### src/rtl/fetch_unit.sv
// Instruction fetch stage: PC, ROM address, instruction register with valid/ready to decode.
// Optional FETCH_PERF_EN adds a saturating stall_cnt output counting decode back-pressure cycles.
module fetch_unit #(
  parameter logic [7:0] RESET_PC    = 8'h00,
  parameter logic [4:0] STOP_OPCODE = 5'b10111
) (
  input  logic        clk,
  input  logic        rst_n,
  output logic [7:0]  rom_addr,
  input  logic [15:0] rom_data,
  output logic [15:0] ir,
  output logic [7:0]  ir_pc,
  output logic        ir_valid,
  input  logic        ir_ready,
  input  logic        redirect,
  input  logic [7:0]  redirect_addr,
  output logic        halted
`ifdef FETCH_PERF_EN
  ,
  output logic [15:0] stall_cnt
`endif
);

  typedef enum logic [1:0] {
    RUN   = 2'd0,
    DRAIN = 2'd1,
    HALT  = 2'd2
  } state_t;

  state_t     state;
  logic [7:0] pc;
  logic       load;
  logic       accept;

  assign rom_addr = pc;
  assign accept   = ir_valid && ir_ready;
  assign load     = (state == RUN) && (!ir_valid || ir_ready) && !redirect;

  always_ff @(posedge clk or negedge rst_n) begin
    if (!rst_n) begin
      state    <= RUN;
      pc       <= RESET_PC;
      ir       <= '0;
      ir_pc    <= '0;
      ir_valid <= 1'b0;
      halted   <= 1'b0;
    end else begin
      unique case (state)
        RUN, DRAIN: begin
          // Redirect outranks both a fetch and the DRAIN->HALT step; the in-flight word is dropped.
          if (redirect) begin
            pc       <= redirect_addr;
            ir_valid <= 1'b0;
            state    <= RUN;
          end else if (load) begin
            ir       <= rom_data;
            ir_pc    <= pc;
            ir_valid <= 1'b1;
            pc       <= pc + 8'd1;
            if (rom_data[15:11] == STOP_OPCODE) state <= DRAIN;
          end else if (accept) begin
            ir_valid <= 1'b0;
            if (state == DRAIN) begin
              state  <= HALT;
              halted <= 1'b1;
            end
          end
        end
        HALT: begin
          ir_valid <= 1'b0;
          halted   <= 1'b1;
        end
        default: state <= RUN;
      endcase
    end
  end

`ifdef FETCH_PERF_EN
  always_ff @(posedge clk or negedge rst_n) begin
    if (!rst_n) begin
      stall_cnt <= '0;
    end else if (ir_valid && !ir_ready && (stall_cnt != '1)) begin
      stall_cnt <= stall_cnt + 16'd1;
    end
  end
`endif

endmodule
### config.mk
export PLATFORM = ihp-sg13g2
export DESIGN_NAME = fetch_unit
export DESIGN_NICKNAME = d
export VERILOG_FILES = /design/src/rtl/fetch_unit.sv
export SDC_FILE = /design/constraint.sdc
export NUM_CORES = 1
export LEC_CHECK = 0
export BUFFER_PORTS_ARGS = -buffer_cell sg13g2_buf_4
export CAP_MARGIN = 20
export CORE_MARGIN = 25
export CORE_UTILIZATION = 54
export DETAILED_ROUTE_END_ITERATION = 8
export GPL_TIMING_DRIVEN = 0
export PLACE_DENSITY = 0.88
export SETUP_SLACK_MARGIN = 0.15
export SLEW_MARGIN = 10
export SYNTH_ARGS = -nofsm -noshare
export SYNTH_HDL_FRONTEND = slang
export SYNTH_SLANG_ARGS = --single-unit
### constraint.sdc
create_clock -name clk -period 2.4 [get_ports clk]
set_input_delay 0.48 -clock clk [delete_from_list [all_inputs] [get_ports clk]]
set_output_delay 0.48 -clock clk [all_outputs]
set_load 0.01 [all_outputs]
==> results of run 1 <==
[placed cells by master (no fill, tap or decap)]
| master | n |
|---|---|
| buf_4 | 70 |
| dfrbpq_1 | 36 |
| mux2_1 | 26 |
| buf_1 | 14 |
| inv_1 | 8 |
| o21ai_1 | 8 |
| nand2b_1 | 7 |
| nor2_1 | 6 |
| nand3_1 | 6 |
| a22oi_1 | 5 |
| nor3_1 | 4 |
| buf_8 | 3 |
| nor2b_1 | 3 |
| and4_1 | 3 |
| a221oi_1 | 3 |
| a21oi_1 | 3 |
| nand3b_1 | 3 |
| nor4_2 | 2 |
| or2_1 | 2 |
| nand2_1 | 2 |
| nand4_1 | 2 |
| nor2b_2 | 1 |
| or4_1 | 1 |
| and2_1 | 1 |
[power groups by stage]
stage / sequential [µW] / clock [µW] / combinational [µW]
2_1_floorplan: 1340 / 0 / 330
3_3_place_gp: 1320 / 0 / 777
3_5_place_dp: 1320 / 0 / 819
4_1_cts: 1310 / 286 / 821
5_1_grt: 1340 / 312 / 875
6_report: 1310 / 276 / 808
[per-layer routing]
metal	routed length, µm	share of wire	global-route usage	up-vias
Metal1	-	-	-	685
Metal2	3350	0.50	0.147	625
Metal3	3150	0.47	0.103	34
Metal4	167	0.025	0.00119	0
Metal5	0	0	0	-
[kinds of logic (layout without fill, tap and decap cells)]
family | after synthesis | after routing
multiplexers | 26 | 26
flip-flops | 36 | 36
buffers and inverters | 10 | 95
AND/OR/NAND/NOR | 43 | 43
AO/OA/AOI/OAI | 19 | 19
[metrics by stage]
| step | std cells | total power (µW) | setup slack, ps | util |
|---|---|---|---|---|
| after floorplan | 134 | 1670 | 1050 | - |
| after global placement | 194 | 2090 | 854 | 0.728 |
| after detailed placement | 206 | 2140 | 592 | 0.745 |
| after CTS | 219 | 2420 | 761 | 0.773 |
| after global routing | 219 | 2520 | 666 | 0.773 |
| final | 219 | 2400 | 804 | 0.773 |
[worst max path at each step]
stage / startpoint / end / cells after the start
floorplan: redirect / ir_pc[4]$_DFFE_PN0P_ / 4
global placement: ir_ready / ir_pc[4]$_DFFE_PN0P_ / 5
detailed placement: ir_ready / ir_pc[2]$_DFFE_PN0P_ / 6
CTS: state[0]$_DFFE_PN0P_ / ir_pc[2]$_DFFE_PN0P_ / 6
global route: state[0]$_DFFE_PN0P_ / ir_pc[2]$_DFFE_PN0P_ / 6
finish: state[0]$_DFFE_PN0P_ / ir_pc[2]$_DFFE_PN0P_ / 6
[cell type report]
type                    count  area [µm²]
clock buffers               9         131
inverters                   4        21.8
repair buffers             72         958
multi-input cells          88        1110
clock inverters             4        21.8
fillers                   185        1200
plain buffers               6        99.8
flip-flops and latches     36        1760
[worst register-to-register path: stages (launching register included)]
cell      delay, ps
dfrbpq_1        170
buf_4            80
buf_1           140
nor4_2          460
buf_8           190
buf_1           220
mux2_1          210
[registers in the layout, indices dropped and copies added, names as in the netlist]
| signal | count |
|---|---|
| state | 2 |
| ir_pc | 8 |
| rom_addr | 8 |
| halted | 1 |
| ir | 16 |
| ir_valid | 1 |
==> results.yml, run 1 <==
critical_path:
  worst_path_max_delay_cell: "nor4_2"
  worst-path-max-fanout: 8
  cp_slowest_stage_delay_ps: 460
  worstPathArrival_ps: 1700
  path_buf_inv: 4
  reg2reg_slack_ps: 800
  crit_family: "buffers and inverters"
  crit_top_cell: "buf_1"
  critPathCaptureType: "register"
  r2r-start: "state[0]$_DFFE_PN0P_"
  worstPathCellList: "buf_4 -> buf_1 -> nor4_2 -> buf_8 -> buf_1 -> mux2_1"
  path_class: "reg2reg"
  timing.critical_path.required_ps: 2500
  rr_worst_depth: 6
  reg2reg_to: "ir_pc[2]$_DFFE_PN0P_"
  worstSetupStartpointType: "register"
clock_tree:
  cts_tree: "done"
  cts_max_path_buffers: 2
  cts_setup_buffers: 0
  clk_latency_ps: 220
  cts_resized: 0
  hold_buffers: 0
  cts_sinks: 36
  numCtsBuffers: 9
  clk_pin_slew_ps: 40
  cts_root_buf: "buf_4"
  h-tree-depth: 3
floorplanning:
  ios: 62
  die_y_um: 124
  die_area_um2: 15500
  tap_cells: 0
  initial_core_util: 0.564
  die_x_um: 124
  rows: 19
  core_um2: 5310
drt:
  wl_per_cell_um: 30.4
  drtIter0Drc: 119
  vias: 1344
  drc: 0
  firstDrtPassIters: 4
  viasPerCell: 6.14
  drt-total-wl_mm: 6.66
  drtAntennaViolNets: 0
power_and_ir_drop:
  seq_power_share: 0.547
  p_switching_uw: 583
  intPower_uw: 1810
  leakage_uw: 0.115
  clockPowerShare: 0.115
  power_density_nw_per_um2: 584
  ir_drop_mv: 3.05
  share_comb_of_total_power: 0.337
  power_switching_share: 0.243
grt:
  grt_overflow: 0
  antenna_found_initial: 0
  grt_pass1_wl_mm: 10.3
  first_global_vias: 1461
  gr-usage-all-layers: 0.0615
  grt_max_degree: 9
timing:
  worstMarginPinSlew_ps: 519
  finalSetupViolCount: 0
  slew_headroom: 0.793
  rsz0062_at_grt: "no"
  fmax_ghz: 0.627
  finalHoldViolations: 0
  slew_viol_final: 0
  fin_hold_ws_ps: 320
  setup_tns_ps: 0
  fin_crit_ps: 1600
  finalClockSkew_ps: 3.58
  finalCritPeriodShare: 0.665
  drv_fanout: 0
worst_hold_path:
  worstHoldStart: "ir[7]$_DFFE_PN0P_"
  whs_endpoint: "ir[7]$_DFFE_PN0P_"
  timing.hold.worst_path_depth: 1
  min_path_type: "reg2reg"
synth:
  avgSynthCellArea_um2: 22.4
  yosysTopAreaCell: "dfrbpq_1"
  synthXorXnorAreaFrac: 0
  seq_area_frac_synth: 0.589
  synth.top_cells.by_area: "dfrbpq_1 (59%), mux2_1 (16%), o21ai_1 (2.4%)"
  synth_mux_area_frac: 0.157
  synthCells: 134
  synthTopCellsByCount: "dfrbpq_1 (36), mux2_1 (26), o21ai_1 (8)"
  synth.cell_area_um2: 3000
  synth_cell_type_count: 24
  yosysMostFrequentCell: "dfrbpq_1"
  synth_comb_area_leader: "multiplexers"
  synth.net_count: 162
  ys_seq_elements: 36
  synth_compound_gate_area_share: 0.0660
  synth_top_area_frac: 0.589
  yosys.area_share.simple: 0.147
  ys_warn_count: 1
  synth_flop_cell: "dfrbpq_1"
layout:
  diodes: 0
  num-nets-final: 245
  drive_gt1_frac: 0.347
  area_delta_synth_final_pct: 37.1
  final_area_um2: 4110
flow_run:
  maxCapViolations: 0
placed_design:
  place_area_um2: 3950
  dpl.hpwl_mm: 5.56
  routabilityCongestion: 0.573
  io_buffers: 60
run_status:
  status: "finished clean"
Note: power is estimated with default switching activity, not from simulation.
==> run 2: changes to the inputs <==
--- a/config.mk
+++ b/config.mk
@@ -8,10 +8,10 @@
 export BUFFER_PORTS_ARGS = -buffer_cell sg13g2_buf_4
 export CAP_MARGIN = 20
 export CORE_MARGIN = 25
-export CORE_UTILIZATION = 54
+export CORE_UTILIZATION = 45
 export DETAILED_ROUTE_END_ITERATION = 8
 export GPL_TIMING_DRIVEN = 0
-export PLACE_DENSITY = 0.88
+export PLACE_DENSITY = 0.78
 export SETUP_SLACK_MARGIN = 0.15
 export SLEW_MARGIN = 10
 export SYNTH_ARGS = -nofsm -noshare
==> constraint.sdc (replaced) <==
create_clock -name clk -period 1.4 [get_ports clk]
set_input_delay 0.28 -clock clk [delete_from_list [all_inputs] [get_ports clk]]
set_output_delay 0.28 -clock clk [all_outputs]
set_load 0.01 [all_outputs]
==> run 2 against run 1 <==
Net effect: critical path depth is 1 higher; final cell count rose by 0.91%; non-clock buffer count grew 2; global-route usage shrank 0.92 points; cell area increased by 0.71%; maximum frequency up 37%; via count fell by 0.22%; clock skew fell by 1.1 ps; hold slack got worse by 74 ps; sequential power rose by 72%; power rose by 71%; routed wire length decreased by 4.1%; largest cell class unchanged.
==> results.yml, run 2 (synthesis gave the netlist of run 1 again) <==
run_status:
  status: "finished clean"
timing:
  finalHoldViolations: 0
  drv_fanout: 0
  worstMarginPinSlew_ps: 300
  finalSetupViolCount: 0
  finalClockSkew_ps: 2.45
  fmax_ghz: 0.855
  fin_crit_ps: 1170
  finalCritPeriodShare: 0.835
  rsz0062_at_grt: "no"
  slew_viol_final: 0
  slew_headroom: 0.880
placed_design:
  io_buffers: 60
  routabilityCongestion: 0.551
  dpl.hpwl_mm: 5.31
  dp_cells: 206
layout:
  num-nets-final: 247
  largest_reg_flops: 16
  layout_commonest_cell: "buf_4"
  drive_gt1_frac: 0.367
  fin_util: 0.642
  area_delta_synth_final_pct: 38.0
  top_register: "ir"
  layout_common_cells: "buf_4 (71), dfrbpq_1 (36), mux2_1 (26), buf_1 (11)"
  instances_no_fill: 221
  diodes: 0
drt:
  drtAntennaViolNets: 0
  drtIter0Drc: 67
  drt-total-wl_mm: 6.39
  vias: 1341
  drc: 0
  viasPerCell: 6.07
  firstDrtPassIters: 4
  wl_per_cell_um: 28.9
critical_path:
  timing.critical_path.required_ps: 1510
  worst-path-max-fanout: 8
  worstPathCellList: "buf_4 -> buf_2 -> nor4_2 -> buf_2 -> buf_2 -> and4_1 -> mux2_1"
  crit_path_start: "state[0]$_DFFE_PN0P_"
  r2r-start: "state[0]$_DFFE_PN0P_"
  worstPathArrival_ps: 1270
  worst_path_max_delay_cell: "and4_1"
  critPathCaptureType: "register"
  rr_worst_depth: 7
  cp_slowest_stage_delay_ps: 190
  reg2reg_slack_ps: 230
  worstSetupStartpointType: "register"
  crit_path_end: "state[0]$_DFFE_PN0P_"
  crit_top_cell: "buf_2"
  reg2reg_to: "state[0]$_DFFE_PN0P_"
  path_class: "reg2reg"
floorplanning:
  rows: 21
  ios: 62
  initial_core_util: 0.465
  die_area_um2: 17300
  core_um2: 6440
  die_y_um: 132
  tap_cells: 0
  die_x_um: 132
power_and_ir_drop:
  ir_drop_mv: 6.39
  power_density_nw_per_um2: 989
  leakage_uw: 0.178
grt:
  grt_pass1_wl_mm: 9.66
  grt_overflow: 0
  gr-usage-all-layers: 0.0523
  grt_max_degree: 9
  first_global_vias: 1408
  antenna_found_initial: 0
flow_run:
  maxCapViolations: 0
clock_tree:
  numCtsBuffers: 9
  clk_pin_slew_ps: 40
  cts_tree: "done"
  cts_sinks: 36
  clk_latency_ps: 220
  cts_root_buf: "buf_4"
  h-tree-depth: 3
  cts_max_path_buffers: 2
worst_hold_path:
  timing.hold.worst_path_depth: 2
  min_path_type: "in2reg"
run 2: how the worst min path moves through the flow:
stage / slack (ps) / start / endpoint
floorplan: 320 / halted$_DFFE_PN0P_ / halted$_DFFE_PN0P_
global placement: 300 / halted$_DFFE_PN0P_ / halted$_DFFE_PN0P_
detailed placement: 310 / halted$_DFFE_PN0P_ / halted$_DFFE_PN0P_
CTS: 240 / rom_data[10] / ir[10]$_DFFE_PN0P_
global route: 220 / rom_data[10] / ir[10]$_DFFE_PN0P_
finish: 250 / rom_data[10] / ir[10]$_DFFE_PN0P_
run 2: power breakdown:
part	internal [µW]	switching, µW	total, µW
clock	243	228	471
sequential	2020	230	2250
combinational	857	514	1370
run 2: timing repair:
action,in CTS,in global routing
resized for setup,3,2
pin swaps,1,0
endpoints found under the setup margin,21,17
hold buffers,0,0
setup buffers,2,0
run 2: metrics by stage:
step	TNS, ps	hold WS [ps]	instance area, µm²	power [µW]	setup WS, ps
4_1_cts	0	235	4130	4140	186
2_1_floorplan	0	318	3000	2870	247
3_3_place_gp	0	302	3870	3600	90.9
6_report	0	246	4140	4090	231
5_1_grt	0	219	4140	4320	150
3_5_place_dp	-2510	309	3950	3650	-165
run 2: final cells by class:
cell class | count | area (µm²)
Inverter | 4 | 21.8
Sequential cell | 36 | 1760
Multi-Input combinational cell | 88 | 1110
Fill cell | 310 | 2300
Buffer | 6 | 99.8
Clock inverter | 4 | 21.8
Clock buffer | 9 | 131
Timing Repair Buffer | 74 | 987
run 2: layer usage:
layer / part of all wire / track usage / vias up / wire length (µm)
Metal5: 0 / 0 / - / 0
Metal4: 0.021 / 0 / 0 / 136
Metal3: 0.50 / 0.0921 / 28 / 3210
Metal2: 0.48 / 0.120 / 622 / 3040
Metal1: - / - / 691 / -
run 2: critical path, delay by kind of cell (launching register included):
family / cells / cell delay, ps
muxes: 1 / 100
buffers and inverters: 4 / 440
and+or+nand+nor: 2 / 340
DFF: 1 / 180
==> run 3: changes to the inputs <==
==> constraint.sdc (replaced) <==
create_clock -name clk -period 0.96 [get_ports clk]
set_input_delay 0.192 -clock clk [delete_from_list [all_inputs] [get_ports clk]]
set_output_delay 0.192 -clock clk [all_outputs]
set_load 0.01 [all_outputs]
==> run 3 against run 2 <==
Net effect: the flow now finishes with violations (negative setup slack); maximum frequency grew 15%; core utilization grew 9.0 points; clock power grew 58%; sequential share of layout area shrank 4.9 points; non-clock buffer count grew 37; combinational power grew 88%; clock skew grew 5.3 ps; via count grew 14%; routed wire length grew 19%; power grew 61%; count of clock-buffer cells in the layout grew 3; first-iteration DRC count grew 84%.
==> results.yml, run 3 (synthesis gave the netlist of run 1 again) <==
run_status:
  status: "finished with violations"
  violations: "negative setup slack"
layout:
  final_area_um2: 4720
  instances_no_fill: 261
  largest_reg_flops: 16
  layout_common_cells: "buf_4 (68), buf_1 (40), mux2_1 (26), dfrbpq_1 (26), buf_8 (11)"
  drive_gt1_frac: 0.418
  layout_commonest_cell: "buf_4"
  num-nets-final: 284
  diodes: 0
  area_delta_synth_final_pct: 57.5
  top_register: "ir"
clock_tree:
  numCtsBuffers: 9
  cts_tree: "done"
  clk_latency_ps: 220
  h-tree-depth: 3
  hold_buffers: 0
  cts_root_buf: "buf_4"
  cts_sinks: 36
  clk_pin_slew_ps: 40
  cts_max_path_buffers: 2
floorplanning:
  die_y_um: 132
  die_area_um2: 17300
  initial_core_util: 0.465
  die_x_um: 132
  ios: 62
  tap_cells: 0
  core_um2: 6440
  rows: 21
power_and_ir_drop:
  power_uw: 6600
  ir_drop_mv: 9.42
  power_density_nw_per_um2: 1400
  leakage_uw: 0.159
placed_design:
  place_ws_ps: -596
  io_buffers: 60
  routabilityCongestion: 0.557
  dpl.hpwl_mm: 5.40
  dp_cells: 205
  place_area_um2: 3960
grt:
  first_global_vias: 1489
  grt_overflow: 0
  gr-usage-all-layers: 0.0563
  grt_max_degree: 9
  grt_pass1_wl_mm: 10.6
  antenna_found_initial: 0
critical_path:
  crit_family: "buffers and inverters"
  cp_slowest_stage_delay_ps: 190
  path_class: "reg2reg"
  critPathCaptureType: "register"
  worst_path_max_delay_cell: "dfrbpq_2"
  path_buf_inv: 5
  worstPathCellList: "buf_8 -> buf_16 -> nor4_2 -> buf_4 -> buf_8 -> buf_16 -> mux2_1"
  worst-path-max-fanout: 8
  timing.critical_path.required_ps: 1070
  worstPathArrival_ps: 1130
  worstSetupStartpointType: "register"
drt:
  wl_per_cell_um: 29.2
  wl_metal2_mm: 3.96
  drtAntennaViolNets: 0
  firstDrtPassIters: 4
  viasPerCell: 5.85
  vias: 1526
  drc: 0
  routed-wl-metal4_um: 180
  metal3_length_mm: 3.48
  drtIter0Drc: 123
  drt-total-wl_mm: 7.62
timing:
  drv_fanout: 0
  finalSetupViolCount: 28
  finalCritPeriodShare: 1.06
  rsz0062_at_grt: "yes"
  slew_headroom: 0.874
  fmax_ghz: 0.980
  fin_ws_ps: -60.3
  worstMarginPinSlew_ps: 317
  fin_hold_ws_ps: 160
  finalHoldViolations: 0
  finalClockSkew_ps: 7.72
  fin_crit_ps: 1020
  slew_viol_final: 0
flow_run:
  maxCapViolations: 0
worst_hold_path:
  min_path_type: "in2reg"
==> run 3: changes by cell type in the layout (fill, tap and decap cells not counted), sizes merged <==
| cell | before | now |
|---|---|---|
| buf | 89 | 129 |
==> run 3: worst register-to-register path: cells and delay by family, from the launching register on <==
family | cells | stage delay [ps]
flip-flops | 1 | 190
multiplexers | 1 | 150
buffers and inverters | 5 | 460
AND/OR/NAND/NOR | 1 | 110
==> run 3: cell type report <==
type                            count  area, µm²
Multi-Input combinational cell     88       1140
Timing Repair Buffer              111       1480
Clock inverter                      4       21.8
Inverter                            4       34.5
Buffer                              6        109
Sequential cell                    36       1780
Fill cell                         260       1720
Clock buffer                       12        152
==> run 3: what timing repair did <==
item | in CTS | in global routing
gates resized for setup | 21 | 23
setup buffers | 15 | 25
endpoints found under the setup margin | 38 | 40
pin swaps | 8 | 14
==> run 3: worst paths after layout <==
path                                       from              endpoint  slack (ps)  cells past startpoint
min in group asynchronous                 rst_n  ir_valid$_DFFE_PN0P_         380                      2
max                        state[0]$_DFFE_PN0P_    ir[14]$_DFFE_PN0P_         -60                      7
min                                 rom_data[3]     ir[3]$_DFFE_PN0P_         160                      2
min reg2reg                  halted$_DFFE_PN0P_    halted$_DFFE_PN0P_         320                      1
max reg2reg                state[0]$_DFFE_PN0P_    ir[14]$_DFFE_PN0P_         -60                      7
max in group asynchronous                 rst_n  state[0]$_DFFE_PN0P_         260                      3
==> run 3: where the power goes <==
group | internal [µW] | total [µW] | switching, µW
sequential | 2980 | 3280 | 309
combinational | 1600 | 2570 | 971
clock | 391 | 742 | 351
total | 4970 | 6600 | 1630
==> run 3: metrics by stage <==
stage / setup TNS [ps] / util
after global placement: -5990 / 0.602
after floorplan: -2360 / -
after CTS: -1630 / 0.684
after global routing: -2490 / 0.733
after detailed placement: -12120 / 0.615
final: -1420 / 0.733
==> run 3: metal layers <==
layer	vias to the layer above	GRT usage	share of wire
Metal1	776	-	-
Metal2	716	0.132	0.52
Metal3	34	0.0965	0.46
Metal4	0	0	0.024
Metal5	-	0	0
